The PDK used here is IHP SG13G2 with a modified .lib file: the timing, capacitance and power values were changed, while the .lef, .gds and wire RC files are unchanged. All results below are for the modified .lib, and differ from what the original PDK gives.

===== config.mk =====
export PLATFORM = ihp-sg13g2
export DESIGN_NAME = ram_ascii_dumper
export DESIGN_NICKNAME = d
export VERILOG_FILES = /design/src/rtl/dump_pkg.sv /design/src/rtl/dump_digit_gen.sv /design/src/rtl/ram_ascii_dumper.sv
export SDC_FILE = /design/constraint.sdc
export NUM_CORES = 1
export LEC_CHECK = 0
export ABC_AREA = 1
export BUFFER_PORTS_ARGS = -buffer_cell sg13g2_buf_2
export CORE_ASPECT_RATIO = 0.9
export CORE_MARGIN = 22
export CORE_UTILIZATION = 55
export DETAILED_ROUTE_END_ITERATION = 6
export LIB_FILES = /design/modified/sg13g2_stdcell_typ_1p20V_25C.lib
export MAX_ROUTING_LAYER = Metal4
export PLACE_DENSITY = 0.85
export SETUP_SLACK_MARGIN = 0.5
export SLEW_MARGIN = 40
export SYNTH_ARGS = -nofsm -noshare
export SYNTH_HDL_FRONTEND = slang
export SYNTH_SLANG_ARGS = --single-unit

===== constraint.sdc =====
create_clock -name btn_clk -period 2.97 [get_ports btn_clk]
set_input_delay 0.297 -clock btn_clk [delete_from_list [all_inputs] [get_ports btn_clk]]
set_output_delay 0.297 -clock btn_clk [all_outputs]
set_load 0.1 [all_outputs]

===== src/rtl/dump_pkg.sv =====
// dump_pkg: state encoding, ASCII constants and nibble-to-ASCII helper for ram_ascii_dumper.
// Configuration macro: DUMP_CHECKSUM_EN adds the CKS state (trailing "X<hh>\r\n" checksum line).
package dump_pkg;

    typedef enum logic [3:0] {
        S_IDLE,
        S_RD,
        S_WAIT,
        S_DIG,
        S_SEP,
        S_CR,
        S_LF,
`ifdef DUMP_CHECKSUM_EN
        S_CKS,
`endif
        S_FIN
    } state_t;

    localparam logic [7:0] ZERO   = 8'h30;
    localparam logic [7:0] ONE    = 8'h31;
    localparam logic [7:0] SPACE  = 8'h20;
    localparam logic [7:0] CR     = 8'h0D;
    localparam logic [7:0] LF     = 8'h0A;
    localparam logic [7:0] CHAR_A = 8'h41;
    localparam logic [7:0] CHAR_X = 8'h58;

    // Uppercase hex digit for a 4-bit value.
    function automatic logic [7:0] nib2ascii(input logic [3:0] nib);
        if (nib < 4'd10) begin
            return ZERO + {4'd0, nib};
        end
        return CHAR_A + {4'd0, nib} - 8'd10;
    endfunction

endpackage


===== src/rtl/dump_digit_gen.sv =====
// dump_digit_gen: holds one RAM word and produces its ASCII digits MSB first.
// Binary mode walks DATA_W bits; hex mode walks ceil(DATA_W/4) nibbles, zero-padded at the top.
module dump_digit_gen
    import dump_pkg::*;
#(
    parameter int DATA_W = 8
) (
    input  logic              btn_clk,
    input  logic              rst,
    input  logic              load,
    input  logic [DATA_W-1:0] data,
    input  logic              advance,
    input  logic              mode,
    output logic [7:0]        digit,
    output logic              last_digit
);

    localparam int NIB   = (DATA_W + 3) / 4;
    localparam int PAD_W = NIB * 4;

    logic [PAD_W-1:0] sreg;
    logic [6:0]       cnt;

    // Load a fresh word, or shift out one digit per accepted byte.
    always_ff @(posedge btn_clk or posedge rst) begin
        if (rst) begin
            sreg <= '0;
            cnt  <= '0;
        end else if (load) begin
            sreg <= PAD_W'(data);
            cnt  <= '0;
        end else if (advance) begin
            sreg <= mode ? (sreg << 4) : (sreg << 1);
            cnt  <= cnt + 7'd1;
        end
    end

    // Current digit and end-of-word flag for the selected radix.
    always_comb begin
        digit      = '0;
        last_digit = 1'b0;
        if (mode) begin
            digit      = nib2ascii(sreg[PAD_W-1 -: 4]);
            last_digit = (cnt == 7'(NIB - 1));
        end else begin
            digit      = sreg[DATA_W-1] ? ONE : ZERO;
            last_digit = (cnt == 7'(DATA_W - 1));
        end
    end

endmodule


===== src/rtl/ram_ascii_dumper.sv =====
// ram_ascii_dumper: on a start edge, reads RAM words 0..DEPTH-1 and streams them as ASCII
// (binary or hex) to a UART transmitter, WORDS_PER_LINE words per CR LF terminated line.
// Configuration macro: DUMP_CHECKSUM_EN appends "X<hh>\r\n", the XOR of all digit bytes.
// tx handshake: a byte moves on a cycle with tx_valid && tx_ready; while tx_valid is high and
// tx_ready low, tx_data and tx_valid hold; a new byte may be offered the cycle after a transfer.
module ram_ascii_dumper
    import dump_pkg::*;
#(
    parameter int DATA_W         = 8,
    parameter int ADDR_W         = 4,
    parameter int DEPTH          = 16,
    parameter int RD_LAT         = 2,
    parameter int WORDS_PER_LINE = 4
) (
    input  logic              btn_clk,
    input  logic              rst,
    input  logic              start,
    input  logic              abort,
    input  logic              mode,
    output logic              rd_en,
    output logic [ADDR_W-1:0] rd_addr,
    input  logic [DATA_W-1:0] rd_data,
    output logic [7:0]        tx_data,
    output logic              tx_valid,
    input  logic              tx_ready,
    output logic              busy,
    output logic              done
);

    localparam int                LC_W      = $clog2(WORDS_PER_LINE + 1);
    localparam logic [2:0]        LAT_LAST  = 3'(RD_LAT - 1);
    localparam logic [ADDR_W-1:0] LAST_ADDR = ADDR_W'(DEPTH - 1);
    localparam logic [LC_W-1:0]   LINE_LAST = LC_W'(WORDS_PER_LINE - 1);
`ifdef DUMP_CHECKSUM_EN
    localparam state_t AFTER_DUMP = S_CKS;
`else
    localparam state_t AFTER_DUMP = S_FIN;
`endif

    state_t            state, next_state;
    logic              start_q;
    logic              mode_q;
    logic [ADDR_W-1:0] addr;
    logic [LC_W-1:0]   line_cnt;
    logic [2:0]        lat_cnt;
    logic              abort_pend;
    logic              start_edge;
    logic              busy_int;
    logic              last_addr;
    logic              line_full;
    logic              xfer;
    logic              load;
    logic [7:0]        digit;
    logic              last_digit;
`ifdef DUMP_CHECKSUM_EN
    logic [7:0]        csum;
    logic [2:0]        cks_idx;
`endif

    assign start_edge = start && !start_q;
    assign busy_int   = (state != S_IDLE) && (state != S_FIN);
    assign last_addr  = (addr == LAST_ADDR);
    assign line_full  = (line_cnt == LINE_LAST);
    assign xfer       = tx_valid && tx_ready;
    assign load       = (state == S_WAIT) && (lat_cnt == LAT_LAST);
    assign busy       = busy_int;
    assign done       = (state == S_FIN);

    dump_digit_gen #(
        .DATA_W (DATA_W)
    ) u_digit (
        .btn_clk    (btn_clk),
        .rst        (rst),
        .load       (load),
        .data       (rd_data),
        .advance    ((state == S_DIG) && tx_ready),
        .mode       (mode_q),
        .digit      (digit),
        .last_digit (last_digit)
    );

    // State register plus the address, line, latency and abort bookkeeping.
    always_ff @(posedge btn_clk or posedge rst) begin
        if (rst) begin
            state      <= S_IDLE;
            start_q    <= 1'b0;
            mode_q     <= 1'b0;
            addr       <= '0;
            line_cnt   <= '0;
            lat_cnt    <= '0;
            abort_pend <= 1'b0;
`ifdef DUMP_CHECKSUM_EN
            csum       <= '0;
            cks_idx    <= '0;
`endif
        end else begin
            state   <= next_state;
            start_q <= start;
            case (state)
                S_IDLE: begin
                    if (start_edge) begin
                        mode_q     <= mode;
                        addr       <= '0;
                        line_cnt   <= '0;
                        abort_pend <= 1'b0;
`ifdef DUMP_CHECKSUM_EN
                        csum       <= '0;
`endif
                    end
                end
                S_RD:   lat_cnt <= '0;
                S_WAIT: lat_cnt <= lat_cnt + 3'd1;
                S_DIG: begin
                    if (xfer && last_digit) line_cnt <= line_cnt + LC_W'(1);
`ifdef DUMP_CHECKSUM_EN
                    if (xfer) csum <= csum ^ digit;
`endif
                end
                S_SEP: begin
                    if (xfer) addr <= addr + ADDR_W'(1);
                end
                S_LF: begin
                    if (xfer) begin
                        line_cnt <= '0;
                        if (!last_addr) addr <= addr + ADDR_W'(1);
`ifdef DUMP_CHECKSUM_EN
                        cks_idx  <= '0;
`endif
                    end
                end
`ifdef DUMP_CHECKSUM_EN
                S_CKS: begin
                    if (xfer) cks_idx <= cks_idx + 3'd1;
                end
`endif
                S_FIN:   abort_pend <= 1'b0;
                default: ;
            endcase
            // An abort that arrives while a byte is stalled is remembered until it moves.
            if (busy_int && abort && tx_valid && !tx_ready) abort_pend <= 1'b1;
        end
    end

    // Next state and the RAM/transmitter outputs decoded from the current state.
    always_comb begin
        next_state = state;
        rd_en      = 1'b0;
        rd_addr    = '0;
        tx_valid   = 1'b0;
        tx_data    = '0;
        case (state)
            S_IDLE: if (start_edge) next_state = S_RD;
            S_RD: begin
                rd_en      = 1'b1;
                rd_addr    = addr;
                next_state = S_WAIT;
            end
            S_WAIT: if (lat_cnt == LAT_LAST) next_state = S_DIG;
            S_DIG: begin
                tx_valid = 1'b1;
                tx_data  = digit;
                if (tx_ready && last_digit) next_state = (line_full || last_addr) ? S_CR : S_SEP;
            end
            S_SEP: begin
                tx_valid = 1'b1;
                tx_data  = SPACE;
                if (tx_ready) next_state = S_RD;
            end
            S_CR: begin
                tx_valid = 1'b1;
                tx_data  = CR;
                if (tx_ready) next_state = S_LF;
            end
            S_LF: begin
                tx_valid = 1'b1;
                tx_data  = LF;
                if (tx_ready) next_state = last_addr ? AFTER_DUMP : S_RD;
            end
`ifdef DUMP_CHECKSUM_EN
            S_CKS: begin
                tx_valid = 1'b1;
                case (cks_idx)
                    3'd0:    tx_data = CHAR_X;
                    3'd1:    tx_data = nib2ascii(csum[7:4]);
                    3'd2:    tx_data = nib2ascii(csum[3:0]);
                    3'd3:    tx_data = CR;
                    default: tx_data = LF;
                endcase
                if (tx_ready && cks_idx == 3'd4) next_state = S_FIN;
            end
`endif
            S_FIN:   next_state = S_IDLE;
            default: next_state = S_IDLE;
        endcase
        // Abort ends the dump once no byte is left half-offered.
        if (busy_int && (abort || abort_pend) && (!tx_valid || tx_ready)) next_state = S_FIN;
    end

endmodule

===== ihp-sg13g2_excerpts/config.mk =====
# Excerpt of ihp-sg13g2/config.mk
# A value set with ?= is a default, which the design's own settings replace.
export DONT_USE_CELLS += \
sg13g2_lgcp_1 \
sg13g2_sighold \
sg13g2_slgcp_1 \
sg13g2_dfrbp_2
export IO_PLACER_V ?= Metal2
export IO_PLACER_H ?= Metal3
export MIN_ROUTING_LAYER    ?= Metal2
export MAX_ROUTING_LAYER    ?= Metal5

===== ihp-sg13g2_excerpts/tech.lef =====
# Excerpt of ihp-sg13g2/lef/sg13g2_tech.lef
LAYER Metal2
  TYPE ROUTING ;
  DIRECTION VERTICAL ;
  PITCH 0.48 ;
  WIDTH 0.20 ;
END Metal2
LAYER Metal3
  TYPE ROUTING ;
  DIRECTION HORIZONTAL ;
  PITCH 0.42 ;
  WIDTH 0.20 ;
END Metal3
LAYER Metal4
  TYPE ROUTING ;
  DIRECTION VERTICAL ;
  PITCH 0.48 ;
  WIDTH 0.20 ;
END Metal4
LAYER Metal5
  TYPE ROUTING ;
  DIRECTION HORIZONTAL ;
  PITCH 0.42 ;
  WIDTH 0.20 ;
END Metal5
# Excerpt of ihp-sg13g2/lef/sg13g2_stdcell.lef
SITE CoreSite
  CLASS CORE ;
  SIZE 0.48 BY 3.78 ;
END CoreSite

===== ihp-sg13g2_excerpts/setRC.tcl =====
# Excerpt of ihp-sg13g2/setRC.tcl
# Resistance in kohm and capacitance in pF, per um of wire. Final timing uses extracted values instead.
set_layer_rc -layer Metal2 -resistance 2.53519E-03 -capacitance 1.69121E-04
set_layer_rc -layer Metal3 -resistance 1.54329E-03 -capacitance 1.82832E-04
set_layer_rc -layer Metal4 -resistance 6.31424E-04 -capacitance 1.66454E-04
set_layer_rc -layer Metal5 -resistance 6.84051E-04 -capacitance 8.57431E-05
set_wire_rc -signal -resistance 2.07259E-03 -capacitance 1.73072E-04
set_wire_rc -clock -resistance 2.48603E-03 -capacitance 1.44812E-04

===== ihp-sg13g2_excerpts/modified/cells.lib =====
/* Modified .lib (not the original IHP SG13G2 values) */
/* Excerpt of the modified library that the flow read. Cells: for some kinds of gate, the type with
   the most total area after synthesis of the first run. Some cells of the worst setup path after
   synthesis of the first run are included. Some of that path's arcs have their delay table, with
   only the index points near the path's slews and loads. The other tables are samples, cut to their
   first index points. Everything else is left out. */
/* /design/modified/sg13g2_stdcell_typ_1p20V_25C.lib (modified) */
library (sg13g2_stdcell_typ_1p20V_25C) {
  delay_model : table_lookup;
  capacitive_load_unit (1,pf);
  leakage_power_unit : "1pW";
  time_unit : "1ns";
  voltage_unit : "1V";
  nom_voltage : 1.2;
  power_lut_template (POWER_7x7ds1) {
    variable_1 : input_transition_time;
    variable_2 : total_output_net_capacitance;
  }
  lu_table_template (TIMING_DELAY_7x7ds1) {
    variable_1 : input_net_transition;
    variable_2 : total_output_net_capacitance;
  }
  power_lut_template (passive_POWER_7x1ds1) {
    variable_1 : input_transition_time;
  }
  cell (sg13g2_a21oi_1) {
    area : 9.072;
    cell_leakage_power : 91.5816;
    pin (Y) {
      direction : "output";
      function : "!((A1*A2)+B1)";
      timing () {
        related_pin : "A1";
        timing_sense : negative_unate;
        timing_type : combinational;
        cell_rise (TIMING_DELAY_7x7ds1) {
          index_1 ("0.0186, 0.0966");
          index_2 ("0.001, 0.0234");
          values ( \
            "0.0652052, 0.248397", \
            "0.10098, 0.293515" \
          );
        }
      }
    }
    pin (A1) {
      direction : "input";
      capacitance : 0.00331531;
    }
    pin (A2) {
      direction : "input";
      capacitance : 0.00335444;
    }
    pin (B1) {
      direction : "input";
      capacitance : 0.00316612;
    }
  }
  cell (sg13g2_and2_1) {
    area : 9.072;
    cell_leakage_power : 125.225;
    pin (X) {
      direction : "output";
      function : "(A*B)";
      timing () {
        related_pin : "A";
        timing_sense : positive_unate;
        timing_type : combinational;
        cell_rise (TIMING_DELAY_7x7ds1) {
          index_1 ("0.0186, 0.0966");
          index_2 ("0.001, 0.0234");
          values ( \
            "0.0616567, 0.125626", \
            "0.0915931, 0.156468" \
          );
        }
      }
    }
    pin (A) {
      direction : "input";
      capacitance : 0.00241543;
    }
    pin (B) {
      direction : "input";
      capacitance : 0.00240931;
    }
  }
  cell (sg13g2_buf_8) {
    area : 23.5872;
    cell_leakage_power : 948.985;
    pin (X) {
      direction : "output";
      function : "A";
      timing () {
        related_pin : "A";
        timing_sense : positive_unate;
        timing_type : combinational;
        cell_rise (TIMING_DELAY_7x7ds1) {
          index_1 ("0.0186, 0.0966");
          index_2 ("0.001, 0.1872");
          values ( \
            "0.0692793, 0.159602", \
            "0.116161, 0.207942" \
          );
        }
      }
    }
    pin (A) {
      direction : "input";
      capacitance : 0.00822315;
    }
  }
  cell (sg13g2_dfrbpq_1) {
    area : 48.9888;
    cell_leakage_power : 515.621;
    pin (Q) {
      direction : "output";
      function : "IQ";
      timing () {
        related_pin : "CLK";
        timing_sense : non_unate;
        timing_type : rising_edge;
        cell_rise (TIMING_DELAY_7x7ds1) {
          index_1 ("0.0186, 0.0966, 0.174");
          index_2 ("0.001, 0.0234");
          values ( \
            "0.192264, 0.272514", \
            "0.238476, 0.319433", \
            "0.270049, 0.350857" \
          );
        }
      }
    }
    pin (CLK) {
      direction : "input";
      capacitance : 0.00282507;
      internal_power () {
        rise_power (passive_POWER_7x1ds1) {
          index_1 ("0.0186, 0.0966, 0.174");
          values ( \
            "0.00950025, 0.00916803, 0.00919073" \
          );
        }
      }
    }
    pin (D) {
      direction : "input";
      capacitance : 0.00144801;
    }
    pin (RESET_B) {
      direction : "input";
      capacitance : 0.00518839;
    }
    ff (IQ,IQN) {
      clear : "RESET_B'";
      clocked_on : "CLK";
      next_state : "D";
    }
  }
  cell (sg13g2_inv_1) {
    area : 5.4432;
    cell_leakage_power : 71.1936;
    pin (Y) {
      direction : "output";
      function : "!(A)";
      timing () {
        related_pin : "A";
        timing_sense : negative_unate;
        timing_type : combinational;
        cell_rise (TIMING_DELAY_7x7ds1) {
          index_1 ("0.0186, 0.0966, 0.174");
          index_2 ("0.001, 0.0234");
          values ( \
            "0.0220042, 0.0908397", \
            "0.0426217, 0.136296", \
            "0.0529215, 0.172302" \
          );
        }
      }
    }
    pin (A) {
      direction : "input";
      capacitance : 0.00260938;
    }
  }
  cell (sg13g2_nand2_1) {
    area : 7.2576;
    cell_leakage_power : 94.2449;
    pin (Y) {
      direction : "output";
      function : "!(A*B)";
      internal_power () {
        related_pin : "B";
        rise_power (POWER_7x7ds1) {
          index_1 ("0.0186, 0.0966");
          index_2 ("0.001, 0.0234");
          values ( \
            "0.0013427, 0.00144426", \
            "0.0012377, 0.00135056" \
          );
        }
      }
    }
    pin (A) {
      direction : "input";
      capacitance : 0.00277049;
    }
    pin (B) {
      direction : "input";
      capacitance : 0.002859;
    }
  }
  cell (sg13g2_nand3_1) {
    area : 9.072;
    pin (Y) {
      direction : "output";
      function : "!(A*B*C)";
      timing () {
        related_pin : "B";
        timing_sense : negative_unate;
        timing_type : combinational;
        cell_fall (TIMING_DELAY_7x7ds1) {
          index_1 ("0.0186, 0.0966");
          index_2 ("0.0234, 0.039");
          values ( \
            "0.171665, 0.256296", \
            "0.202989, 0.288047" \
          );
        }
      }
      timing () {
        related_pin : "C";
        timing_sense : negative_unate;
        timing_type : combinational;
        cell_rise (TIMING_DELAY_7x7ds1) {
          index_1 ("0.0966, 0.174");
          index_2 ("0.0648, 0.108");
          values ( \
            "0.232838, 0.341739", \
            "0.271218, 0.380379" \
          );
        }
      }
    }
    pin (A) {
      direction : "input";
      capacitance : 0.00276458;
    }
    pin (B) {
      direction : "input";
      capacitance : 0.00288911;
    }
    pin (C) {
      direction : "input";
      capacitance : 0.00286;
    }
  }
  cell (sg13g2_nor2_1) {
    area : 7.2576;
    cell_leakage_power : 91.2159;
    pin (Y) {
      direction : "output";
      function : "!(A+B)";
      timing () {
        related_pin : "A";
        timing_sense : negative_unate;
        timing_type : combinational;
        cell_rise (TIMING_DELAY_7x7ds1) {
          index_1 ("0.0966, 0.174, 0.3294");
          index_2 ("0.0648, 0.108");
          values ( \
            "0.513769, 0.802045", \
            "0.546715, 0.835261", \
            "0.61349, 0.902923" \
          );
        }
      }
    }
    pin (A) {
      direction : "input";
      capacitance : 0.00279743;
    }
    pin (B) {
      direction : "input";
      capacitance : 0.00268554;
    }
  }
  cell (sg13g2_o21ai_1) {
    area : 9.072;
    cell_leakage_power : 163.366;
    pin (Y) {
      direction : "output";
      function : "!((A1+A2)*B1)";
      timing () {
        related_pin : "A1";
        timing_sense : negative_unate;
        timing_type : combinational;
        cell_rise (TIMING_DELAY_7x7ds1) {
          index_1 ("0.0186, 0.0966");
          index_2 ("0.001, 0.0234, 0.039");
          values ( \
            "0.0675099, 0.225863, 0.334294", \
            "0.0963018, 0.258592, 0.367309" \
          );
        }
      }
      internal_power () {
        related_pin : "B1";
        rise_power (POWER_7x7ds1) {
          index_1 ("0.0186, 0.0966, 0.174");
          index_2 ("0.001, 0.0234, 0.039");
          values ( \
            "0.00122556, 0.00159721, 0.00159169", \
            "0.00111457, 0.0014264, 0.00145461", \
            "0.00122187, 0.00132172, 0.0014204" \
          );
        }
      }
    }
    pin (A1) {
      direction : "input";
      capacitance : 0.00367499;
    }
    pin (A2) {
      direction : "input";
      capacitance : 0.00364125;
    }
    pin (B1) {
      direction : "input";
      capacitance : 0.0034985;
    }
  }
  cell (sg13g2_tielo) {
    area : 7.2576;
    cell_leakage_power : 67.6822;
    pin (L_LO) {
      direction : "output";
      function : "0";
    }
  }
  cell (sg13g2_xnor2_1) {
    area : 14.5152;
    cell_leakage_power : 163.604;
    pin (Y) {
      direction : "output";
      function : "!(A^B)";
      timing () {
        related_pin : "A";
        timing_sense : non_unate;
        timing_type : combinational;
        cell_rise (TIMING_DELAY_7x7ds1) {
          index_1 ("0.0186, 0.0966");
          index_2 ("0.001, 0.0234, 0.039");
          values ( \
            "0.0489565, 0.167773, 0.248712", \
            "0.073744, 0.196725, 0.277991" \
          );
        }
      }
    }
    pin (A) {
      direction : "input";
      capacitance : 0.00567801;
    }
    pin (B) {
      direction : "input";
      capacitance : 0.00513919;
    }
  }
}

# results with the modified .lib
* Cells and area after synthesis of the first run, for the excerpt's cell types
Instances and area:
- dfrbpq_1 | number 31, area of all instances 1518.7 sq um
- nand2_1 | number 77, area of all instances 558.8 sq um
- o21ai_1 | number 37, area of all instances 335.7 sq um
- nand3_1 | number 32, area of all instances 290.3 sq um
- inv_1 | number 46, area of all instances 250.4 sq um
- nor2_1 | number 10, area of all instances 72.6 sq um
- buf_8 | number 2, area of all instances 47.2 sq um
- a21oi_1 | number 4, area of all instances 36.3 sq um
- xnor2_1 | number 2, area of all instances 29.0 sq um
- and2_1 | number 3, area of all instances 27.2 sq um
- tielo | number 1, area of all instances 7.3 sq um
- other types (17) | number 39, area of all instances 428.1 sq um
- total | number 284, area of all instances 3601.5 sq um

* Slew, load and delay along the worst setup path after synthesis of the first run
OpenSTA, ideal clock, no wires.
Start of the path: path type flip-flop to output port, clock arrival at the launching flip-flop 0.0000 ns
Arc by arc:
- dfrbpq_1 | timing arc CLK to Q, edges rise to rise, slew at the input 0.0000 ns, fanout 1, output load 0.0084 pF, arc delay 0.2076 ns
- buf_8 | timing arc A to X, edges rise to rise, slew at the input 0.0558 ns, fanout 9, output load 0.0322 pF, arc delay 0.1069 ns
- nand3_1 | timing arc B to Y, edges rise to fall, slew at the input 0.0385 ns, fanout 6, output load 0.0239 pF, arc delay 0.1826 ns
- nor2_1 | timing arc A to Y, edges fall to rise, slew at the input 0.1980 ns, fanout 2, output load 0.1028 pF, arc delay 0.8110 ns
- nand2_1 | timing arc A to Y, edges rise to fall, slew at the input 0.9818 ns, fanout 1, output load 0.0027 pF, arc delay 0.1354 ns
- nand3_1 | timing arc C to Y, edges fall to rise, slew at the input 0.1268 ns, fanout 1, output load 0.1000 pF, arc delay 0.3367 ns
End of the path: arrival 1.7802 ns, data required time 2.6730 ns, slack 0.8928 ns

# results with the modified .lib
==> results of run 1 <==
## Yosys cell counts (4+ instances only)
library cell	n	area (µm²)
o21ai_1	37	336
nor2b_1	4	36.3
nand3_1	32	290
nor2_1	10	72.6
nand2_1	77	559
dfrbpq_1	31	1520
a21oi_1	4	36.3
nand2b_1	8	72.6
inv_1	46	250
## report_power, final
| group | switching [µW] | internal [µW] |
|---|---|---|
| Clock | 96.0 | 98.7 |
| Sequential | 86.9 | 671 |
| Combinational | 681 | 192 |
## critical path, cell delays in order, from the launching register on
cell	delay [ns]
dfrbpq_1	0.26
buf_1	0.18
inv_1	0.10
nand3_1	0.23
inv_4	0.09
nand2_1	0.09
o21ai_1	0.14
buf_2	0.31
## metrics by stage
step,std cells,setup WS (ns),instance area (µm²),util [%],total power (µW)
after floorplan,284,0.893,3600,-,1460
after detailed placement,314,1.31,3820,59.5,1630
after CTS,324,1.02,3960,61.6,1830
after global placement,314,1.38,3820,59.5,1610
after global routing,324,0.853,3960,61.6,1950
final,324,0.997,3960,61.6,1830
## cell type report
cell class / count / area [µm²] / share of cell area, %
inverter: 49 / 287 / 7.25
timing repair buffer: 38 / 327 / 8.26
multi-input combinational: 195 / 1680 / 42.5
clock inverter: 1 / 5.44 / 0.138
tie: 1 / 7.26 / 0.183
sequential: 31 / 1520 / 38.4
clock buffer: 9 / 131 / 3.30
## cell families after synthesis
logic type                share of synthesized area, %
DFF                                               42.2
and+or+nand+nor                                   33.4
other                                            0.202
xor gates and xnor gates                          1.21
AOI/OAI and AO/OA                                 12.0
buffers and inverters                             11.0
## sequential cells by signal, indices dropped and copies added (netlist names)
signal / count
u_digit.sreg: 8
u_digit.cnt: 7
addr: 4
lat_cnt: 3
line_cnt: 3
state: 3
abort_pend: 1
mode_q: 1
start_q: 1
## final timing paths
| check | start | end | cells after the start |
|---|---|---|---|
| worst max-delay path | state[2] | tx_data[2] | 7 |
| worst min-delay path | start | start_q | 1 |
| worst max register to register | state[2] | u_digit.sreg[7] | 9 |
| worst min register to register | line_cnt[2] | line_cnt[2] | 2 |
| max in group asynchronous | rst | u_digit.cnt[2] | 4 |
| min in group asynchronous | rst | line_cnt[0] | 2 |
## per-layer routing
metal   GRT usage [%]  up-vias  wire length [µm]
Metal4          0.123        0               269
Metal3           10.3       58              3110
Metal1              -     1003                 -
Metal5              -        -                 0
Metal2           15.3      823              3310
==> reports/results.ini, run 1 <==
[floorplanning]
rows=20
die_width_um=129
dieArea_um2=15600
ios=30
core_area_um2=6420
initial_utilization_pct=56.1
tap_cells=0
die_height_um=121

[sta]
rsz0062_at_grt=false
fin_crit_sh_pct=66.4
setup_tns_ns=0
setup_violations=0
tightest_slew_ns=0.289
skew_ns=0.00441
whs_ns=0.136
hold_viol_final=0
fin_crit_ns=1.97
maxSlewViolCount=0
fmax_mhz=507
max-slew-margin-rel_pct=88.5
drv_fanout=0

[placed_design]
dp_hpwl_mm=5.28
numPortBuffers=28
gp_congestion=0.623

[synthesis]
yosysUniqueCellTypes=28
yosys_warnings=1
ys_seq_area_share_pct=42.2
synth_nets=298
ys_ff_latch=31
syn_area_per_cell_um2=12.7
synth_cells=284
synth_area_um2=3600
yosys_most_used_dff=dfrbpq_1

[layout]
n_antenna_cell=0
layout-drive-gt1-share_pct=14.2
n_fill_cell=364
syn2layout_area_growth_pct=9.82
nets=339
final_cell_mix=nand2_1, inv_1, o21ai_1
mostFrequentLayoutCell=nand2_1

[clock_network]
clk_pin_slew_ns=0.05
clk_latency_ns=0.28
clockBufferDepth=2
cts-root-buf=buf_4
cts_tree=done
cts.sinks=31
post_cts_resized=0
numCtsBuffers=9
cts_setup_buffers=0
htreeDepth=3
hold_buffers=0

[critical_path]
rrSetupSlack_ns=1.24
crit_type=reg2out
end_kind=output pin
cp_data_arrival_time_ns=1.68
critPathRequiredTime_ns=2.67
cp_max_fo=7
critical_path.startpoint_type=flop

[route]
vias=1884
drtIter0Drc=75
antenna_left=0
wl_per_cell_um=20.7
first_pass_iters=4
routed_wl_mm=6.69
drc=0
via_per_inst=5.81

[global_route]
antenna_found_initial=0
grt_pass1_wl_mm=10.8
grt_overflow=0
grt_pass1_vias=1821
grt_use_total_pct=8.72
grt_start_max_net_pins=9

[status]
status=completed

[flow_run]
cap_viol_max_count=0

[pwr]
power_density_nw_per_um2=462
ir_drop_mv=9.34
leakagePower_uw=0.197

[worst_hold_path]
hp-class=in2reg

(Power assumes the default switching activity.)
==> run 2: changes to the inputs <==
Settings changed: CORE_UTILIZATION 55 to 52, PLACE_DENSITY 0.85 to 0.84.
Clock period 2.97 ns to 1.8 ns, I/O delays scaled along.
# results with the modified .lib
==> run 2 against run 1 <==
  * Via count increased by 25%
  * Wire length grew 40%
  * Global-route usage about the same
  * Worst setup slack lost 0.69 ns
  * Worst hold slack worse by 0.025 ns
  * Clock skew rose by 0.016 ns
  * Count of clock-buffer cells in the layout unchanged
  * Critical path type is now reg2reg
  * Power rose by 110%
==> reports/results.ini, run 2 (synthesis gave the netlist of run 1 again) <==
[floorplanning]
die_width_um=132  ; was 129 µm
rows=20  ; unchanged
ios=30  ; unchanged
die_height_um=123  ; was 121 µm
core_area_um2=6600  ; was 6420 µm²
tap_cells=0  ; unchanged
initial_utilization_pct=54.5  ; was 56.1%
dieArea_um2=16200  ; was 15600 µm²

[sta]
drv_fanout=0  ; unchanged
maxSlewViolCount=0  ; unchanged
fin_crit_sh_pct=82.9
hold_viol_final=0  ; unchanged
fmax_mhz=670
skew_ns=0.0203  ; was 0.00441 ns
setup_slack_ns=0.307  ; was 0.997 ns
rsz0062_at_grt=true  ; was false
fin_crit_ns=1.49
tightest_slew_ns=0.320  ; was 0.289 ns
setup_violations=0  ; unchanged
setup_tns_ns=0  ; unchanged
max-slew-margin-rel_pct=87.2  ; was 88.5%

[layout]
layout-drive-gt1-share_pct=24.9  ; was 14.2%
n_fill_cell=255  ; was 364
n_antenna_cell=0  ; unchanged
final_cell_mix=nand2_1, buf_1, o21ai_1  ; was nand2_1, inv_1, o21ai_1
top_regs=u_digit.sreg (8), u_digit.cnt (7), addr (4)  ; unchanged
nets=393  ; was 339
instances_no_fill=378  ; was 324
mostFrequentLayoutCell=nand2_1  ; unchanged
regMostFlops=u_digit.sreg  ; unchanged
syn2layout_area_growth_pct=36.2  ; was 9.82%
largest_reg_flops=8  ; unchanged

[critical_path]
critical_path.startpoint_type=flop  ; unchanged
cp_max_fo=5  ; was 7
r2r-start=state[2]  ; unchanged
crit_buf_inv=7  ; was 4
critical-path-max-stage-delay_ns=0.25  ; was 0.31 ns
end_kind=flop  ; was output pin
critPathRequiredTime_ns=1.94  ; was 2.67 ns
worst_r2r_path_depth=11  ; was 9
cpMaxStageDelayCell=dfrbpq_2  ; was buf_2
rrSetupSlack_ns=0.31  ; was 1.24 ns
critical_path.top_delay_family=buffers and inverters  ; unchanged
crit_chain=inv_2 -> nand3_1 -> buf_4 -> inv_4 -> buf_1 -> buf_1 -> nand2_2 -> buf_1 -> nor3_2 -> buf_1 -> nor3_1  ; was buf_1 -> inv_1 -> nand3_1 -> inv_4 -> nand2_1 -> o21ai_1 -> buf_2
crit_type=reg2reg  ; was reg2out
r2r_end=u_digit.cnt[4]  ; was u_digit.sreg[7]
cpMostUsedCell=buf_1
cp_data_arrival_time_ns=1.63  ; was 1.68 ns

[route]
antenna_left=0  ; unchanged
first_pass_iters=4  ; unchanged
vias=2362  ; was 1884
via_per_inst=6.25  ; was 5.81
wl_per_cell_um=24.8  ; was 20.7 µm
drc=0  ; unchanged
drtIter0Drc=140  ; was 75
routed_wl_mm=9.37  ; was 6.69 mm

[worst_hold_path]
hold_path.startpoint=abort  ; was start
min_delay_path_depth=3  ; was 1
hp-class=in2reg  ; unchanged
min_to=abort_pend  ; was start_q

[global_route]
grt_start_max_net_pins=9  ; unchanged
antenna_found_initial=0  ; unchanged
grt_pass1_vias=1955  ; was 1821
grt_pass1_wl_mm=11.6  ; was 10.8 mm
grt_use_total_pct=8.73  ; was 8.72%
grt_overflow=0  ; unchanged

[clock_network]
clockBufferDepth=2  ; unchanged
numCtsBuffers=9  ; unchanged
cts-root-buf=buf_4  ; unchanged
cts_tree=done  ; unchanged
clk_latency_ns=0.29  ; was 0.28 ns
htreeDepth=3  ; unchanged
clk_pin_slew_ns=0.05  ; about the same
cts.sinks=31  ; unchanged

[placed_design]
dp_hpwl_mm=5.21  ; was 5.28 mm
dp_cells=315  ; was 314
gp_congestion=0.642  ; was 0.623
dp_slack_ns=0.270  ; was 1.31 ns
numPortBuffers=28  ; unchanged

[status]
status=completed  ; unchanged

[pwr]
ir_drop_mv=15.7  ; was 9.34 mV
power_density_nw_per_um2=787  ; was 462 nW/µm²
leakagePower_uw=0.188  ; was 0.197 µW

[flow_run]
cap_viol_max_count=0  ; unchanged

==> run 2: area by class of cell <==
type                            count  area, µm²  area share, %
Multi-Input combinational cell    195       1740           35.4
Sequential cell                    31       1530           31.3
Timing Repair Buffer               92       1160           23.6
Inverter                           49        332           6.77
Clock buffer                        9        131           2.66
Tie cell                            1       7.26          0.148
Clock inverter                      1       5.44          0.111
==> run 2: report_power, final <==
group	internal, µW	switching, µW	total (µW)
Clock	163	177	340
Combinational	813	1420	2230
Sequential	1120	165	1290
Total	2100	1760	3860
==> run 2: worst register-to-register path: stages, from the launching register on <==
cell and delay (ns):
dfrbpq_2 0.25, inv_2 0.04, nand3_1 0.10, buf_4 0.14, inv_4 0.04, buf_1 0.10
buf_1 0.11, nand2_2 0.09, buf_1 0.13, nor3_2 0.15, buf_1 0.15, nor3_1 0.06
==> run 2: worst max path at each step <==
| stage | start | endpoint | slack (ns) | depth (start not counted) |
|---|---|---|---|---|
| floorplan | state[0] | state[1] | 0.16 | 9 |
| global placement | state[1] | u_digit.sreg[6] | 0.36 | 8 |
| detailed placement | state[1] | u_digit.sreg[6] | 0.27 | 8 |
| CTS | state[1] | tx_data[0] | 0.44 | 6 |
| global route | state[2] | u_digit.cnt[4] | 0.20 | 11 |
| finish | state[2] | u_digit.cnt[4] | 0.31 | 11 |
==> run 2: timing repair <==
item,4_1_cts,5_1_grt
gates resized for setup,48,35
endpoints found under the setup margin,34,36
hold endpoints to repair,1,0
setup buffers,25,27
hold buffers,1,0
gates cloned,0,0
pin swaps,13,18
==> run 2: through the flow <==
step	utilization, %	area, µm²	hold WS, ns	total power (µW)
floorplan	-	3630	0.220	2440
detailed placement	58.4	3850	0.306	2720
finish	74.3	4900	0.111	3860
CTS	67.5	4460	0.0904	3360
global route	74.3	4900	0.0949	4030
global placement	58.4	3850	0.304	2680
==> run 2: per-layer routing <==
metal	track usage (%)	part of all wire [%]	routed length, µm
Metal2	15.8	46	4310
Metal3	9.67	41	3820
Metal4	0.452	13	1240
Metal5	-	0	0
==> run 3: changes to the inputs <==
Settings changed: CORE_UTILIZATION 52 to 55, PLACE_DENSITY 0.84 to 0.85.
Clock period 1.8 ns to 1.6 ns, I/O delays scaled along.
# results with the modified .lib
==> run 3 against run 2 <==
  * Worst hold slack worse by 0.048 ns
  * Via count is 10% higher
  * Worst setup slack got worse by 0.25 ns
  * Sequential share of layout area is 2.2 points lower
  * Global-route usage grew 3.0 points
  * Wire length rose by 15%
  * Critical path depth fell by 4
  * First-iteration DRC count up 94%
  * Register-to-register slack worse by 0.23 ns
  * Power is 19% higher
  * Sequential power up 13%
  * Critical endpoint is now tx_data[6]
==> reports/results.ini, run 3 (synthesis gave the netlist of run 1 again) <==
[status]
status=completed  ; unchanged

[sta]
maxSlewViolCount=0  ; unchanged
drv_fanout=0  ; unchanged
skew_ns=0.00888  ; was 0.0203 ns
setup_slack_ns=0.0603  ; was 0.307 ns
hold_viol_final=0  ; unchanged
setup_violations=0  ; unchanged
max-slew-margin-rel_pct=87.8  ; was 87.2%
whs_ns=0.0636  ; was 0.111 ns
fmax_mhz=649
fin_crit_ns=1.54
tightest_slew_ns=0.306  ; was 0.320 ns
fin_crit_sh_pct=96.2
rsz0062_at_grt=true  ; unchanged

[placed_design]
numPortBuffers=28  ; unchanged
dp_hpwl_mm=5.15  ; was 5.21 mm
dp_cells=316  ; was 315
dp_slack_ns=0.194  ; was 0.270 ns
gp_congestion=0.618  ; was 0.642

[route]
wl_metal2_mm=4.78  ; was 4.31 mm
drtIter0Drc=272  ; was 140
metal3WireLength_mm=4.27  ; was 3.82 mm
first_pass_iters=4  ; unchanged
drc=0  ; unchanged
routed_wl_mm=10.8  ; was 9.37 mm
vias=2600  ; was 2362
via_per_inst=6.65  ; was 6.25
wl_per_cell_um=27.6  ; was 24.8 µm
antenna_left=0  ; unchanged
wl_metal4_mm=1.75  ; was 1.24 mm

[clock_network]
clk_pin_slew_ns=0.05  ; about the same
cts-root-buf=buf_4  ; unchanged
clockBufferDepth=2  ; unchanged
cts.sinks=31  ; unchanged
cts_tree=done  ; unchanged
clk_latency_ns=0.29  ; about the same
htreeDepth=3  ; unchanged
numCtsBuffers=9  ; unchanged

[global_route]
grt_start_max_net_pins=9  ; unchanged
grt_pass1_wl_mm=14.4  ; was 11.6 mm
antenna_found_initial=0  ; unchanged
grt_use_total_pct=11.7  ; was 8.73%
grt_overflow=0  ; unchanged
grt_pass1_vias=2232  ; was 1955

[layout]
top_regs=u_digit.sreg (8), u_digit.cnt (7), addr (4)  ; unchanged
n_antenna_cell=0  ; unchanged
seq_area_um2=1530  ; unchanged
nets=406  ; was 393
multi_input_area_um2=1800  ; was 1740 µm²
n_fill_cell=222  ; was 255
regMostFlops=u_digit.sreg  ; unchanged
mostFrequentLayoutCell=nand2_1  ; unchanged
largest_reg_flops=8  ; unchanged
instances_no_fill=391  ; was 378
layout-drive-gt1-share_pct=34.0  ; was 24.9%
final_cell_mix=nand2_1, buf_1, o21ai_1  ; unchanged
syn2layout_area_growth_pct=46.6  ; was 36.2%

[critical_path]
critical_path.startpoint_type=flop  ; unchanged
cp_data_arrival_time_ns=1.38  ; was 1.63 ns
crit_type=reg2out  ; was reg2reg
end_kind=output pin  ; was flop
critPathRequiredTime_ns=1.44  ; was 1.94 ns
crit_chain=inv_2 -> nand3_1 -> buf_4 -> buf_1 -> nor2_2 -> buf_2 -> buf_8  ; was inv_2 -> nand3_1 -> buf_4 -> inv_4 -> buf_1 -> buf_1 -> nand2_2 -> buf_1 -> nor3_2 -> buf_1 -> nor3_1
critical-path-max-stage-delay_ns=0.28  ; was 0.25 ns
cp_max_fo=4  ; was 5
cpMaxStageDelayCell=dfrbpq_2  ; unchanged

[pwr]
p_int_uw=2490  ; was 2100 µW
ir_drop_mv=14.7  ; was 15.7 mV
p_comb_share_pct=60.1  ; was 57.9%
netSwitchingFraction_pct=45.9  ; was 45.6%
leakagePower_uw=0.157  ; was 0.188 µW
p_clk_share_pct=8.2  ; was 8.8%
seq_power_share_pct=31.7  ; was 33.3%
power_density_nw_per_um2=871  ; was 787 nW/µm²
switchingPower_uw=2110  ; was 1760 µW

[floorplanning]
ios=30  ; unchanged
die_height_um=121  ; was 123 µm
tap_cells=0  ; unchanged
die_width_um=129  ; was 132 µm
core_area_um2=6420  ; was 6600 µm²
dieArea_um2=15600  ; was 16200 µm²
rows=20  ; unchanged
initial_utilization_pct=56.1  ; was 54.5%

[worst_hold_path]
hp-class=in2reg  ; unchanged

[flow_run]
cap_viol_max_count=0  ; unchanged

run 3: cell types whose count changed in the layout (fill, tap and decap cells not counted), sizes merged:
cell,change
buf,+13
run 3: metal layers:
layer,track usage (%),share of wire [%]
Metal5,-,0
Metal3,11.6,40
Metal2,22.1,44
Metal4,1.45,16
run 3: area by class of cell:
type | instances | share of cell area [%]
multi-input combinational | 195 | 34.1
sequential | 31 | 29.0
timing repair buffer | 105 | 27.3
inverter | 49 | 6.84
clock buffer | 9 | 2.47
tie | 1 | 0.137
clock inverter | 1 | 0.103
run 3: stage by stage:
stage / util, % / area, µm² / power, µW / setup TNS [ns]
floorplan: - / 3640 / 2750 / -0.0963
CTS: 77.3 / 4960 / 4070 / 0
finish: 82.2 / 5280 / 4600 / 0
global route: 82.2 / 5280 / 4800 / 0
global placement: 61.3 / 3940 / 3100 / 0
detailed placement: 61.3 / 3940 / 3130 / 0
run 3: repair_timing:
action,CTS,global route
setup buffers,46,18
hold endpoints to repair,1,0
resized for setup,80,35
hold buffers,1,0
pin swaps,22,25
setup endpoints to repair,43,44
run 3: final timing paths:
check                      startpoint         endpoint  slack, ns  depth (start not counted)
min                        rd_data[0]  u_digit.sreg[0]       0.06                          3
min in group asynchronous         rst  u_digit.sreg[1]       0.26                          2
max in group asynchronous         rst   u_digit.cnt[1]       0.92                          3
max reg2reg                  state[2]   u_digit.cnt[5]       0.08                         11
min reg2reg                abort_pend       abort_pend       0.36                          2
max                          state[2]       tx_data[6]       0.06                          7
run 3: power by group through the flow:
| stage | clock [µW] | sequential (µW) | combinational [µW] |
|---|---|---|---|
| 2_1_floorplan | 0 | 1370 | 1380 |
| 3_3_place_gp | 0 | 1420 | 1680 |
| 3_5_place_dp | 0 | 1430 | 1700 |
| 4_1_cts | 364 | 1420 | 2280 |
| 5_1_grt | 413 | 1480 | 2910 |
| 6_report | 376 | 1460 | 2760 |
run 3: worst max-delay path, delay by kind of cell (launching register included):
family        cells  cell delay (ns)
simple gates      2             0.22
buf+inv           5             0.60
flops             1             0.28
